### src/rtl/gb_apu_pkg.sv
// Shared Game Boy APU definitions: duty waveforms, field widths, frequency base,
// and the sweep adder used by the pulse channels.
package gb_apu_pkg;

  localparam int FREQ_W    = 11;
  localparam int VOL_W     = 4;
  localparam int LEN_W     = 6;
  localparam int FREQ_BASE = 2048;

  // Written left to right as duty positions 0..7, so position p is bit [7-p].
  localparam logic [7:0] DUTY_PAT [4] = '{8'b00000001, 8'b10000001,
                                          8'b10000111, 8'b01111110};

  function automatic logic [FREQ_W:0] sweep_calc(input logic [FREQ_W-1:0] shadow,
                                                 input logic [2:0]        shift,
                                                 input logic              negate);
    logic [FREQ_W:0] base;
    logic [FREQ_W:0] delta;
    base  = {1'b0, shadow};
    delta = base >> shift;
    return negate ? (base - delta) : (base + delta);
  endfunction

endpackage

### src/rtl/pulse_envelope.sv
// Volume envelope shared by the pulse channels: loads on trigger and steps the
// volume by one, saturating, every `period` envelope ticks.
module pulse_envelope
  import gb_apu_pkg::*;
(
  input  logic             clk,
  input  logic             rst,
  input  logic             trig,
  input  logic             tick,
  input  logic [VOL_W-1:0] start_vol,
  input  logic [2:0]       period,
  input  logic             env_add,
  output logic [VOL_W-1:0] vol
);

  logic [VOL_W-1:0] vol_q, vol_d;
  logic [2:0]       etmr_q, etmr_d;

  always_comb begin
    vol_d  = vol_q;
    etmr_d = etmr_q;
    if (trig) begin
      vol_d  = start_vol;
      etmr_d = period;
    end else if (tick && period != 3'd0) begin
      if (etmr_q <= 3'd1) begin
        etmr_d = period;
        if (env_add && vol_q != '1)
          vol_d = vol_q + 1'b1;
        else if (!env_add && vol_q != '0)
          vol_d = vol_q - 1'b1;
      end else begin
        etmr_d = etmr_q - 3'd1;
      end
    end
  end

  always_ff @(posedge clk) begin
    if (rst) begin
      vol_q  <= '0;
      etmr_q <= '0;
    end else begin
      vol_q  <= vol_d;
      etmr_q <= etmr_d;
    end
  end

  assign vol = vol_q;

endmodule

### src/rtl/pulse_channel1.sv
// Game Boy square channel 1: duty generator, length counter, envelope and
// frequency sweep. The sweep unit is built only when PULSE_SWEEP_EN is defined.
module pulse_channel1
  import gb_apu_pkg::*;
#(
  parameter int FREQ_MULT = 4
) (
  input  logic              clk,
  input  logic              rst,
  input  logic              clk256,
  input  logic              clk128,
  input  logic              clk64,
  input  logic [2:0]        swpPd,
  input  logic              negate,
  input  logic [2:0]        shift,
  input  logic [FREQ_W-1:0] freq,
  input  logic [LEN_W-1:0]  lenLoad,
  input  logic [1:0]        duty,
  input  logic [VOL_W-1:0]  startVol,
  input  logic [2:0]        period,
  input  logic              lenEnable,
  input  logic              trigger,
  input  logic              envAdd,
  output logic [VOL_W-1:0]  out,
  output logic              enabled
);

  localparam int TMR_W   = $clog2(FREQ_BASE * FREQ_MULT + 1);
  localparam int LEN_MAX = 1 << LEN_W;

  function automatic logic [TMR_W-1:0] step_len(input logic [FREQ_W-1:0] f);
    return TMR_W'((FREQ_BASE - int'(f)) * FREQ_MULT);
  endfunction

  logic clk256_q, clk128_q, clk64_q, trigger_q;
  logic ev256, ev128, ev64, ev_trig;

  logic [TMR_W-1:0]  tmr_q, tmr_d;
  logic [2:0]        pos_q, pos_d;
  logic [FREQ_W-1:0] freq_r_q, freq_r_d;
  logic [LEN_W:0]    len_q, len_d;
  logic              enabled_q, enabled_d;
  logic [VOL_W-1:0]  out_q, out_d;
  logic [VOL_W-1:0]  vol;

  // An event is a rising edge between the previous and the current sample.
  assign ev256   = clk256  & ~clk256_q;
  assign ev128   = clk128  & ~clk128_q;
  assign ev64    = clk64   & ~clk64_q;
  assign ev_trig = trigger & ~trigger_q;

  pulse_envelope u_env (
    .clk       (clk),
    .rst       (rst),
    .trig      (ev_trig),
    .tick      (ev64),
    .start_vol (startVol),
    .period    (period),
    .env_add   (envAdd),
    .vol       (vol)
  );

`ifdef PULSE_SWEEP_EN
  logic [FREQ_W-1:0] shadow_q, shadow_d;
  logic [3:0]        swp_tmr_q, swp_tmr_d;
  logic              sweep_on_q, sweep_on_d;
  logic [FREQ_W:0]   swp_new, swp_next;
  logic [3:0]        swp_reload;

  assign swp_reload = (swpPd == 3'd0) ? 4'd8 : {1'b0, swpPd};
`else
  logic unused_sweep;
  assign unused_sweep = ^{swpPd, negate, shift, ev128};
`endif

  always_comb begin
    tmr_d     = tmr_q;
    pos_d     = pos_q;
    freq_r_d  = freq_r_q;
    len_d     = len_q;
    enabled_d = enabled_q;
`ifdef PULSE_SWEEP_EN
    shadow_d   = shadow_q;
    swp_tmr_d  = swp_tmr_q;
    sweep_on_d = sweep_on_q;
    swp_new    = '0;
    swp_next   = '0;
`endif

    if (tmr_q <= TMR_W'(1)) begin
      tmr_d = step_len(freq_r_q);
      pos_d = pos_q + 3'd1;
    end else begin
      tmr_d = tmr_q - TMR_W'(1);
    end

    if (ev_trig) begin
      enabled_d = 1'b1;
      len_d     = (LEN_W+1)'(LEN_MAX) - {1'b0, lenLoad};
      freq_r_d  = freq;
      tmr_d     = step_len(freq);
      pos_d     = 3'd0;
`ifdef PULSE_SWEEP_EN
      shadow_d   = freq;
      swp_tmr_d  = swp_reload;
      sweep_on_d = (swpPd != 3'd0) || (shift != 3'd0);
      swp_new    = sweep_calc(freq, shift, negate);
      if (shift != 3'd0 && swp_new > (FREQ_W+1)'(FREQ_BASE - 1))
        enabled_d = 1'b0;
`endif
      if (startVol == '0 && !envAdd)
        enabled_d = 1'b0;
    end else begin
      if (ev256 && lenEnable && len_q != '0) begin
        len_d = len_q - 1'b1;
        if (len_q == (LEN_W+1)'(1))
          enabled_d = 1'b0;
      end
`ifdef PULSE_SWEEP_EN
      if (ev128) begin
        if (swp_tmr_q <= 4'd1) begin
          swp_tmr_d = swp_reload;
          if (sweep_on_q && swpPd != 3'd0) begin
            swp_new = sweep_calc(shadow_q, shift, negate);
            if (swp_new > (FREQ_W+1)'(FREQ_BASE - 1)) begin
              enabled_d = 1'b0;
            end else if (shift != 3'd0) begin
              shadow_d = swp_new[FREQ_W-1:0];
              freq_r_d = swp_new[FREQ_W-1:0];
              // Second overflow check on the freshly written value; result is discarded.
              swp_next = sweep_calc(swp_new[FREQ_W-1:0], shift, negate);
              if (swp_next > (FREQ_W+1)'(FREQ_BASE - 1))
                enabled_d = 1'b0;
            end
          end
        end else begin
          swp_tmr_d = swp_tmr_q - 4'd1;
        end
      end
`endif
    end

    out_d = (enabled_q && DUTY_PAT[duty][3'd7 - pos_q]) ? vol : '0;
  end

  always_ff @(posedge clk) begin
    if (rst) begin
      clk256_q  <= 1'b0;
      clk128_q  <= 1'b0;
      clk64_q   <= 1'b0;
      trigger_q <= 1'b0;
      tmr_q     <= '0;
      pos_q     <= '0;
      freq_r_q  <= '0;
      len_q     <= '0;
      enabled_q <= 1'b0;
      out_q     <= '0;
`ifdef PULSE_SWEEP_EN
      shadow_q   <= '0;
      swp_tmr_q  <= '0;
      sweep_on_q <= 1'b0;
`endif
    end else begin
      clk256_q  <= clk256;
      clk128_q  <= clk128;
      clk64_q   <= clk64;
      trigger_q <= trigger;
      tmr_q     <= tmr_d;
      pos_q     <= pos_d;
      freq_r_q  <= freq_r_d;
      len_q     <= len_d;
      enabled_q <= enabled_d;
      out_q     <= out_d;
`ifdef PULSE_SWEEP_EN
      shadow_q   <= shadow_d;
      swp_tmr_q  <= swp_tmr_d;
      sweep_on_q <= sweep_on_d;
`endif
    end
  end

  assign out     = out_q;
  assign enabled = enabled_q;

endmodule

### config.mk
export PLATFORM = asap7
export DESIGN_NAME = pulse_channel1
export DESIGN_NICKNAME = d
export VERILOG_FILES = /design/src/rtl/gb_apu_pkg.sv /design/src/rtl/pulse_envelope.sv /design/src/rtl/pulse_channel1.sv
export SDC_FILE = /design/constraint.sdc
export NUM_CORES = 1
export LEC_CHECK = 0
export ABC_CLOCK_PERIOD_IN_PS = 720
export BUFFER_PORTS_ARGS = -buffer_cell BUFx2_ASAP7_75t_R
export CAP_MARGIN = 10
export CORE_UTILIZATION = 48
export CORNER = TC
export CTS_BUF_LIST = BUFx2_ASAP7_75t_R BUFx4_ASAP7_75t_R BUFx8_ASAP7_75t_R
export DETAILED_ROUTE_END_ITERATION = 12
export GPL_ROUTABILITY_DRIVEN = 0
export PLACE_DENSITY_LB_ADDON = 0.2
export SETUP_SLACK_MARGIN = 15.0
export SYNTH_ARGS = -nofsm -noshare
export SYNTH_HDL_FRONTEND = slang
export SYNTH_HIERARCHICAL = 1
export SYNTH_MINIMUM_KEEP_SIZE = 0
export SYNTH_SLANG_ARGS = --single-unit
### constraint.sdc
# times in ps, capacitances in fF
create_clock -name clk -period 720 [get_ports clk]
set_clock_uncertainty 10 [all_clocks]
set_input_delay 72 -clock clk [delete_from_list [all_inputs] [get_ports clk]]
set_output_delay 72 -clock clk [all_outputs]
set_load 2 [all_outputs]
After elaboration in Yosys (flattened, before gate mapping)
Index checks and enable logic that the tools add are counted.
Widths: inputs -> output; s select.

word-level totals
  flip-flop bits (word level) = 50
  latch bits = 0
  bits in writable memories = 0
  bits in read-only memories = 0
  bits of input ports = 41
  output and inout bits = 5
  logic and storage cells = 79
  memories kept = 0

operators by class
  add/subtract/negate cells = 10
  multipliers = 0
  divide/modulo/power cells = 0
  order comparisons = 4
  equal/unequal tests = 2
  shift-type cells = 0
  mux-type cells = 21
  bitwise operators = 8
  reductions and logical operators = 22

operators with widths
  operator                number
  $mux 14                 2
  $sub 12x11->12 const A  2
  $mux 4                  5
  $bmux 8 s2              1
  $mux 8                  2
  $le 14x1->1 const B     1
  $mux 7                  2
  $sub 14x1->14 const B   1
  $mux 3                  3
  $reduce_bool 2->1       4
  $eq 7x1->1 const B      1
  $logic_and 1x1->1       7
  $reduce_bool 7->1       1
  $sub 7x1->7 const B     1
  $sub 7x6->7 const A     1
  $reduce_bool 3->1       2
  $mux 1                  5
  $add 4x1->4 const B     1
  $logic_not 4->1         1
  $lt 3x4->1 const B      1
  $ne 4x4->1 const B      1
  $not 1->1               4
  $reduce_bool 4->1       1
  $reduce_or 2->1         2
  other kinds (13)        15

Depth between registers and ports, before layout
Gate-level depths: netlist of run 1.

  depth in word-level cells = 9
  mapped depth = 9
  gate-level depth less buffers = 7

Modules after synthesis
The synthesis of run 1 kept the hierarchy.

by module, submodules not included
  module          instances  cells each  area each (um^2)  seq. area each (um^2)
  pulse_channel1  1          283         36.698            12.539
  pulse_envelope  1          75          8.661             2.041

Worst setup path before layout of run 1
Ideal clock, no wire load.

  path type = input port to flip-flop
  from = in trigger
  to = reg u_env.vol_q[3] (netlist: u_env/vol[3])
  library setup time = 20.3 ps
  arrival time = 326.1 ps
  required time = 689.7 ps
  path slack = 363.6 ps
  stages = 9
  path buffers = 3
  cells stage by stage = NAND2x1 INVx1 BUFx2 BUFx2 AOI21x1 OR4x1 BUFx6f AOI211x1 AO32x2

between the ends
  cells in the longest elaborated chain, start to end = 3
  elaborated cells on any way between the ends = 6
  those cells by class = 1 x mux; 1 x bitwise; 4 x reduce/logical

RTL lines
  what                                                                     line                  RTL
  start: declaration                                                       pulse_channel1.sv:22  input logic trigger,
  $and 1x1->1 (*)                                                          pulse_channel1.sv:50  assign ev_trig = trigger & ~trigger_q;
  via ev_trig                                                              pulse_channel1.sv:36  logic ev256, ev128, ev64, ev_trig;
  $reduce_bool 3->1 (no source line) or $reduce_bool 2->1 (tied branches)  -
  $reduce_and 3->1 (no source line)                                        -
  end signal: assignment                                                   pulse_envelope.sv:43  vol_q <= vol_d;
  end: declaration                                                         pulse_envelope.sv:16  logic [VOL_W-1:0] vol_q, vol_d;

The timed path passes the listed nets; every way through them passes the cells marked *.
A chain may end at the register's enable or synchronous reset.

Final worst setup path of run 1
  from = reg trigger_q
  to = reg u_env.vol_q[3] (netlist: u_env/vol[3])

between the ends
  cells in the longest elaborated chain, start to end = 4
  elaborated cells on any way between the ends = 7
  those cells by class = 1 x mux; 2 x bitwise; 4 x reduce/logical

RTL lines
  what                                                                     line                   RTL
  start: declaration                                                       pulse_channel1.sv:35   logic clk256_q, clk128_q, clk64_q, trigger_q;
  start signal: assignment                                                 pulse_channel1.sv:167  trigger_q <= trigger;
  $not 1->1 (*)                                                            pulse_channel1.sv:50
  $and 1x1->1 (*)                                                          pulse_channel1.sv:50
  $reduce_bool 3->1 (no source line) or $reduce_bool 2->1 (tied branches)  -
  $reduce_and 3->1 (no source line)                                        -

Mark *: on every way between the ends. The rest lies on a longest branch, timed or not.

==> results of run 1 <==
-- state kept, by name (all words and copies together), names as in the netlist --
name          flops
tmr_q            14
freq_r_q         11
len_q             7
out               4
u_env/vol         4
pos_q             3
u_env/etmr_q      3
clk256_q          1
clk64_q           1
enabled           1
trigger_q         1
-- where the power goes --
| part | leakage, uW | switching [uW] | internal [uW] |
|---|---|---|---|
| Clock | 0.000699 | 25.7 | 13.5 |
| Combinational | 0.0271 | 36.1 | 47.9 |
| Sequential | 0.0112 | 12.4 | 94.2 |
-- worst paths after layout --
check	startpoint	slack (ps)	endpoint
worst max-delay path	trigger_q	302	u_env/vol[3]
worst min-delay path	clk64	17	clk64_q
worst max register to register	trigger_q	302	u_env/vol[3]
worst min register to register	freq_r_q[7]	59	freq_r_q[7]
-- metal layers --
metal / GRT usage [%] / wire length, um / part of all wire (%)
M7: 0 / 0 / 0
M6: 0 / 0 / 0
M5: 1.582 / 17 / 2.1
M4: 1.911 / 60 / 7.4
M3: 14.69 / 383 / 47
M2: 17.86 / 350 / 43
-- cell usage in the layout, fill, tap and decap left out, types with 12 or more instances in the layout --
master / instances
DFFHQNx1: 50
BUFx2: 43
INVx1: 37
AND3x1: 22
AO21x1: 22
AND2x2: 20
XNOR2x2: 19
AND4x1: 18
OA211x2: 18
AO32x1: 17
NAND2x1: 15
OR3x1: 14
NOR2x1: 14
OA21x2: 12
-- per-stage QoR --
stage / util, % / worst slack (ps) / cells / hold slack [ps]
4_1_cts: 54.30 / 301.9 / 460 / 16.19
3_3_place_gp: 53.57 / 311.5 / 452 / 59.55
6_report: 54.30 / 301.5 / 460 / 17.37
3_5_place_dp: 53.57 / 307.2 / 452 / 59.73
2_1_floorplan: - / 363.6 / 358 / 56.28
5_1_grt: 54.30 / 279.2 / 460 / 13.91
-- layout make-up --
class	instances	area, sq um	area share (%)
inverter	40	1.793	3.616
tap	70	2.041	4.115
clock inverter	1	0.05832	0.1176
sequential	50	14.58	29.39
timing repair buffer	38	2.785	5.614
multi-input combinational	254	27.73	55.91
clock buffer	7	0.6124	1.235
-- logic make-up after synthesis --
group,count (synthesis),share of synthesized area (%)
buffers and inverters,54,6.718
and+or+nand+nor,128,26.71
xor gates and xnor gates,27,9.547
AOI/OAI and AO/OA,99,24.88
DFF,50,32.14
==> results.py, run 1 <==
metrics = {
    "status": {
        "outcome": "complete, no violations",
    },
    "power_and_ir_drop": {
        "pwr_density_cell_nw_per_um2": 4633,
        "p_leak_uw": 0.03907,
        "total_power_uw": 229.8,
        "peakVddDrop_uv": 1283,
    },
    "setup_path": {
        "crit_fanout": 26,
        "crit_required_ps": 755,
        "cp_cell_sequence": "NAND2x1 -> INVx1 -> BUFx3 -> AOI21x1 -> OR4x1 -> AOI211x1 -> AO32x2",
        "endpoint_kind": "flop",
        "startpoint_type": "flop",
        "cp.depth": 7,
        "crit_arrival_ps": 454,
        "slowest_stage": "DFFHQNx1",
        "slowest_delay_ps": 97,
        "critical_path_class": "flop to flop",
        "reg2reg_depth": 7,
        "crit_family": "simple AND/OR/NAND/NOR gates",
        "path_buf_inv": 2,
    },
    "worst_hold_path": {
        "hold_class": "input port to flop",
        "hold_depth": 2,
    },
    "layout": {
        "synthToLayoutAreaGrowth_pct": 9.355,
        "num-fill-cells": 527,
        "antenna_cells": 0,
        "design_area_sq_um": 49.60,
        "nets": 430,
        "drive_above_1_share_pct": 34.62,
    },
    "synthesis": {
        "synthArstFlopShare_pct": 0,
        "yosysMostFrequentCell": "DFFHQNx1",
        "synth_commonest_cells": "50 x DFFHQNx1, 37 x INVx1, 22 x AND3x1, 22 x AO21x1, 20 x AND2x2",
        "ys.warnings.count": 33,
        "yosys_most_used_dff": "DFFHQNx1",
        "synth_top_cell_area_share_pct": 32.14,
        "ys_types": 34,
        "syn_area_per_cell_sq_um": 0.1267,
        "synth_nets": 399,
        "synthesis.area_sq_um": 45.36,
        "ys_seq_area_share_pct": 32.14,
        "ys_top_cells_by_area": "DFFHQNx1 32%, XNOR2x2 6.7%, OA211x2 4.6%, AO32x1 4.4%, AND3x1 4.2%",
        "yosysTopAreaCell": "DFFHQNx1",
        "synthCells": 358,
        "yosys_register_bits": 50,
    },
    "global_route": {
        "grt_pass1_wl_um": 1366,
        "gr-total-overflow": 0,
        "grt_pass1_vias": 3136,
        "grt_max_degree": 27,
        "grt_usage_pct": 7.432,
    },
    "drt": {
        "wl_per_cell_um": 1.763,
        "via_count": 3267,
        "drt_wl_total_um": 811,
        "first_pass_iters": 3,
        "drt_iter0_drc": 91,
        "drc": 0,
        "vias_per_cell": 7.102,
        "ant_nets": 0,
    },
    "timing": {
        "slew_headroom_pct": 60.28,
        "period_share_pct": 58.12,
        "rsz0062_at_grt": "no",
        "drv_slew": 0,
        "setup_violations": 0,
        "fin_crit_ps": 418.5,
        "clock.fmax_ghz": 2.390,
        "setup_tns_ps": 0,
        "worstMarginPinSlew_ps": 127.1,
        "hold_viol": 0,
    },
    "clocking": {
        "htree_levels": 2,
        "cts_tree": "built",
        "cts.clk_slew.worst_paths_ps": 46,
        "cts_resized": 0,
        "cts_sinks": 50,
        "cts.path.max_buffers": 2,
        "root_buffer": "BUFx2",
        "clock_latency_ps": 58,
        "cts_buffers": 5,
        "postCtsHoldBufs": 0,
        "post-cts-setup-buffers": 0,
    },
    "die": {
        "core_area_sq_um": 91.34,
        "initial_utilization_pct": 49.66,
        "num_rows": 35,
        "design.die.area_sq_um": 137.4,
        "die_w_um": 11.72,
        "die_h_um": 11.72,
        "io_pins": 46,
    },
    "place": {
        "hpwlAfterDp_um": 605.5,
        "dpl_cell_area_sq_um": 48.93,
        "port_buffers": 37,
    },
    "run": {
        "cap_viol_max_count": 0,
    },
}
Power figures use the tool's default switching activity.
==> run 2, diff against run 1 <==
--- a/config.mk
+++ b/config.mk
@@ -5,7 +5,7 @@
 export SDC_FILE = /design/constraint.sdc
 export NUM_CORES = 1
 export LEC_CHECK = 0
-export ABC_CLOCK_PERIOD_IN_PS = 720
+export ABC_CLOCK_PERIOD_IN_PS = 400
 export BUFFER_PORTS_ARGS = -buffer_cell BUFx2_ASAP7_75t_R
 export CAP_MARGIN = 10
 export CORE_UTILIZATION = 48
==> constraint.sdc (replaced) <==
# times in ps, capacitances in fF
create_clock -name clk -period 400 [get_ports clk]
set_clock_uncertainty 10 [all_clocks]
set_input_delay 40 -clock clk [delete_from_list [all_inputs] [get_ports clk]]
set_output_delay 40 -clock clk [all_outputs]
set_load 2 [all_outputs]
==> run 2 against run 1 <==
Against the previous run: utilization is 1.5 points higher; design area rose by 2.7%; routed wire length increased by 4.7%; clock power grew 81%; cell count increased by 3.9%; critical endpoint unchanged; largest cell class unchanged; largest power group unchanged.
==> results.py, run 2 (synthesis results as in run 1) <==
metrics = {
    "layout": {
        "nets": 448,
        "largest-register": "tmr_q",
        "largest_register_ffs": 14,
        "multi_input_area_sq_um": 27.73,
        "final_util_pct": 55.79,
        "fin_cells": 478,
        "largestRegisters": "tmr_q (14), freq_r_q (11), len_q (7)",
        "synthToLayoutAreaGrowth_pct": 12.34,
        "antenna_cells": 0,
        "final_common_cell": "BUFx2",
        "layout_common_cells": "58 x BUFx2, 50 x DFFHQNx1, 37 x INVx1",
        "num-fill-cells": 522,
        "drive_above_1_share_pct": 37.50,
        "final-seq-area_sq_um": 14.58,
    },
    "place": {
        "port_buffers": 37,
        "dp.cells": 455,
        "hpwlAfterDp_um": 623.3,
    },
    "clocking": {
        "cts_resized": 0,
        "root_buffer": "BUFx2",
        "cts.clk_slew.worst_paths_ps": 45,
        "postCtsHoldBufs": 14,
        "clock_latency_ps": 59,
        "htree_levels": 2,
        "post-cts-setup-buffers": 0,
        "cts.path.max_buffers": 2,
        "cts_sinks": 50,
        "cts_buffers": 5,
        "cts_tree": "built",
    },
    "global_route": {
        "grt_pass1_wl_um": 1425,
        "gr-total-overflow": 0,
        "grt_max_degree": 21,
        "grt_usage_pct": 7.774,
        "grt_pass1_vias": 3278,
    },
    "timing": {
        "setup_tns_ps": 0,
        "hold_viol": 0,
        "clock.fmax_ghz": 3.104,
        "period_share_pct": 80.53,
        "setup_violations": 0,
        "timing.hold.ws_ps": 0.2913,
        "fin_crit_ps": 322.1,
        "worstMarginPinSlew_ps": 92.64,
        "slew_headroom_pct": 71.05,
        "rsz0062_at_grt": "no",
        "drv_slew": 0,
    },
    "drt": {
        "m4_length_um": 62,
        "wl_m3_um": 418,
        "wl_m2_um": 346,
        "first_pass_iters": 4,
        "wl_per_cell_um": 1.776,
        "drt_wl_total_um": 849,
        "vias_per_cell": 7.222,
        "drc": 0,
        "via_count": 3452,
        "ant_nets": 0,
        "drt_iter0_drc": 109,
    },
    "setup_path": {
        "cp_cell_sequence": "NAND2x1 -> INVx1 -> INVx1 -> AND5x1 -> OR4x1 -> AOI211x1 -> AO32x2",
        "crit_fanout": 8,
        "crit_path_start": "trigger_q",
        "reg2reg_from": "trigger_q",
        "crit_arrival_ps": 358,
        "startpoint_type": "flop",
        "endpoint_kind": "flop",
        "slowest_delay_ps": 64,
        "crit_top_cell": "INVx1",
        "critical_path_class": "flop to flop",
        "crit_family": "simple AND/OR/NAND/NOR gates",
        "slowest_stage": "DFFHQNx1",
        "crit_required_ps": 435,
        "path_buf_inv": 2,
    },
    "status": {
        "outcome": "complete, no violations",
    },
    "power_and_ir_drop": {
        "p_leak_uw": 0.04045,
        "pwr_density_cell_nw_per_um2": 8202,
        "peakVddDrop_uv": 2440,
    },
    "die": {
        "die_w_um": 11.72,
        "core_area_sq_um": 91.34,
        "io_pins": 46,
        "num_rows": 35,
        "die_h_um": 11.72,
        "design.die.area_sq_um": 137.4,
        "initial_utilization_pct": 49.66,
    },
    "worst_hold_path": {
        "min_from": "rst",
        "hold_class": "input port to flop",
    },
    "run": {
        "cap_viol_max_count": 0,
    },
}
==> run 2: changes by cell type in the layout (fill, tap and decap cells not counted), sizes merged <==
cell  delta
BUF     +18
==> run 2: worst paths after layout <==
kind / to / slack, ps / cells past startpoint
worst max-delay path: u_env/vol[3] / 78 / 7
worst min-delay path: len_q[6] / 0.3 / 2
worst max register to register: u_env/vol[3] / 78 / 7
worst min register to register: freq_r_q[7] / 60 / 2
==> run 2: metrics by stage <==
| stage | area, sq um | total power, uW | setup WS, ps |
|---|---|---|---|
| 6_report | 50.96 | 418.0 | 77.89 |
| 5_1_grt | 50.96 | 431.7 | 64.77 |
| 4_1_cts | 50.88 | 417.3 | 79.13 |
| 3_5_place_dp | 49.19 | 349.9 | 80.03 |
| 3_3_place_gp | 49.19 | 348.6 | 85.56 |
| 2_1_floorplan | 45.36 | 332.3 | 47.39 |
==> run 2: area by class of cell <==
type                            instances  share of cell area (%)
Sequential cell                        50                   28.61
Timing Repair Buffer                   56                   8.126
Inverter                               40                   3.519
Clock inverter                          1                  0.1144
Clock buffer                            7                   1.202
Multi-Input combinational cell        254                   54.42
Tap cell                               70                   4.006
==> run 2: routing by layer <==
metal,part of all wire (%),track usage [%]
M2,41,17.16
M3,49,16.18
M4,7.3,2.352
M5,2.5,1.917
M6,0,0
M7,0,0
==> run 2: power breakdown <==
group / leakage, uW / internal, uW / switching (uW)
clock: 0.000699 / 24.3 / 46.7
sequential: 0.0112 / 170 / 22.2
combinational: 0.0285 / 88.7 / 66.5
==> run 2: worst reg2reg max path, delay by kind of cell (launching register included) <==
| kind | cells | stage delay [ps] |
|---|---|---|
| DFF | 1 | 64 |
| AOI/OAI and AO/OA | 2 | 56 |
| and+or+nand+nor | 3 | 111 |
| buffers and inverters | 2 | 68 |
==> run 3, diff against run 2 <==
--- a/config.mk
+++ b/config.mk
@@ -5,7 +5,7 @@
 export SDC_FILE = /design/constraint.sdc
 export NUM_CORES = 1
 export LEC_CHECK = 0
-export ABC_CLOCK_PERIOD_IN_PS = 400
+export ABC_CLOCK_PERIOD_IN_PS = 295
 export BUFFER_PORTS_ARGS = -buffer_cell BUFx2_ASAP7_75t_R
 export CAP_MARGIN = 10
 export CORE_UTILIZATION = 48
==> constraint.sdc (replaced) <==
# times in ps, capacitances in fF
create_clock -name clk -period 295 [get_ports clk]
set_clock_uncertainty 10 [all_clocks]
set_input_delay 29.5 -clock clk [delete_from_list [all_inputs] [get_ports clk]]
set_output_delay 29.5 -clock clk [all_outputs]
set_load 2 [all_outputs]
==> run 3 against run 2 <==
Against the previous run: sequential power is 32% higher; worst setup slack got worse by 57 ps; critical path type unchanged; design area rose by 7.2%; flip-flop and latch count is the same; global-route usage grew 0.41 points; cell count grew 9.2%; sequential share of layout area shrank 1.9 points; utilization grew 4.0 points; die area did not move; critical endpoint is now tmr_q[7]; power rose by 41%; fmax increased by 17%; non-clock buffer count increased by 44.
==> results.py, run 3 (synthesis results as in run 1) <==
metrics = {
    "drt": {
        "ant_nets": 0,
        "wl_per_cell_um": 1.716,
        "vias_per_cell": 7.011,
        "drt_wl_total_um": 896,
        "first_pass_iters": 4,
        "drt_iter0_drc": 90,
        "via_count": 3660,
        "drc": 0,
    },
    "timing": {
        "hold_viol": 0,
        "worstMarginPinSlew_ps": 79.63,
        "period_share_pct": 93.02,
        "clock.fmax_ghz": 3.644,
        "setup_violations": 0,
        "rsz0062_at_grt": "no",
        "worst_slack_ps": 20.60,
        "slew_headroom_pct": 75.11,
        "drv_slew": 0,
        "fin_crit_ps": 274.4,
    },
    "global_route": {
        "grt_max_degree": 16,
        "gr-total-overflow": 0,
        "grt_pass1_vias": 3471,
        "grt_usage_pct": 8.179,
        "grt_pass1_wl_um": 1502,
    },
    "layout": {
        "antenna_cells": 0,
        "final_util_pct": 59.81,
        "largestRegisters": "tmr_q (14), freq_r_q (11), len_q (7)",
        "layout_common_cells": "78 x BUFx2, 50 x DFFHQNx1, 35 x INVx1",
        "largest_register_ffs": 14,
        "synthToLayoutAreaGrowth_pct": 20.44,
        "largest-register": "tmr_q",
        "num-fill-cells": 515,
        "nets": 492,
        "final_common_cell": "BUFx2",
        "drive_above_1_share_pct": 44.91,
    },
    "place": {
        "hpwlAfterDp_um": 640.8,
        "post-place-ws_ps": 13.92,
        "port_buffers": 37,
    },
    "power_and_ir_drop": {
        "pwr_density_cell_nw_per_um2": 10780,
        "p_leak_uw": 0.04542,
        "peakVddDrop_uv": 2911,
        "total_power_uw": 588.7,
    },
    "die": {
        "core_area_sq_um": 91.34,
        "num_rows": 35,
        "die_h_um": 11.72,
        "io_pins": 46,
        "design.die.area_sq_um": 137.4,
        "initial_utilization_pct": 49.66,
        "die_w_um": 11.72,
    },
    "clocking": {
        "cts_sinks": 50,
        "root_buffer": "BUFx2",
        "cts_tree": "built",
        "clock_latency_ps": 58,
        "cts.clk_slew.worst_paths_ps": 46,
        "cts.path.max_buffers": 2,
        "cts_buffers": 5,
        "htree_levels": 2,
    },
    "setup_path": {
        "critical_path_class": "flop to flop",
        "crit_arrival_ps": 310,
        "crit_fanout": 5,
        "crit_required_ps": 331,
        "endpoint_kind": "flop",
        "startpoint_type": "flop",
    },
    "status": {
        "outcome": "complete, no violations",
    },
    "worst_hold_path": {
        "hold_class": "input port to flop",
    },
    "run": {
        "cap_viol_max_count": 0,
    },
}
==> run 3: cell count changes in the layout (fill, tap and decap cells not counted), sizes merged <==
cell	before	now
BUF	63	107
==> run 3: where the power goes <==
group / switching, uW / internal [uW]
Combinational: 104 / 142
Clock: 64.1 / 25.4
Sequential: 22.9 / 230
==> run 3: path summary, 6_finish.rpt <==
check / cells past startpoint / to / start / slack (ps)
setup / recovery: 6 / tmr_q[7] / tmr_q[2] / 21
hold / removal: 3 / freq_r_q[1] / freq[1] / 3
setup reg to reg: 6 / tmr_q[7] / tmr_q[2] / 21
hold reg to reg: 2 / freq_r_q[7] / freq_r_q[7] / 60
==> run 3: metrics by stage <==
stage | instances | instance area (sq um) | hold slack [ps] | TNS [ps]
6_report | 522 | 54.63 | 2.734 | 0
5_1_grt | 522 | 54.63 | 0.5420 | 0
4_1_cts | 515 | 54.02 | 0.04742 | 0
2_1_floorplan | 358 | 45.75 | 16.65 | -1.514
3_3_place_gp | 474 | 50.99 | 43.46 | 0
3_5_place_dp | 474 | 50.99 | 43.55 | 0
==> run 3: metal layers <==
layer / vias to the layer above / routed length [um] / part of all wire (%) / global-route usage (%)
M7: - / 0 / 0 / 0
M3: 169 / 445 / 50 / 16.65
M6: 0 / 0 / 0 / 0
M4: 28 / 66 / 7.4 / 1.881
M5: 0 / 23 / 2.6 / 2.161
M2: 1965 / 359 / 40 / 18.93
M1: 1498 / - / - / -
==> run 3: final cells by class <==
cell class	count	area [sq um]	area share, %
clock buffer	7	0.5103	0.9341
tap	70	2.041	3.736
inverter	40	1.881	3.443
timing repair buffer	100	7.713	14.12
clock inverter	1	0.07290	0.1334
multi-input combinational	254	27.83	50.95
sequential	50	14.58	26.69
==> run 3: repair_timing <==
item                                   4_1_cts  5_1_grt
setup endpoints to repair                    2        6
gates resized for setup                      1        3
gates cloned                                 0        0
pin swaps                                    0        2
hold buffers                                31        3
setup buffers                                2        4
endpoints found under the hold margin       24        4
==> run 3: critical path: stages (launching register included) <==
cell and delay (ps):
DFFHQNx1 70, AND5x1 49, BUFx3 22, AND3x1 43
AND2x2 27, AO21x1 14, AO32x1 25
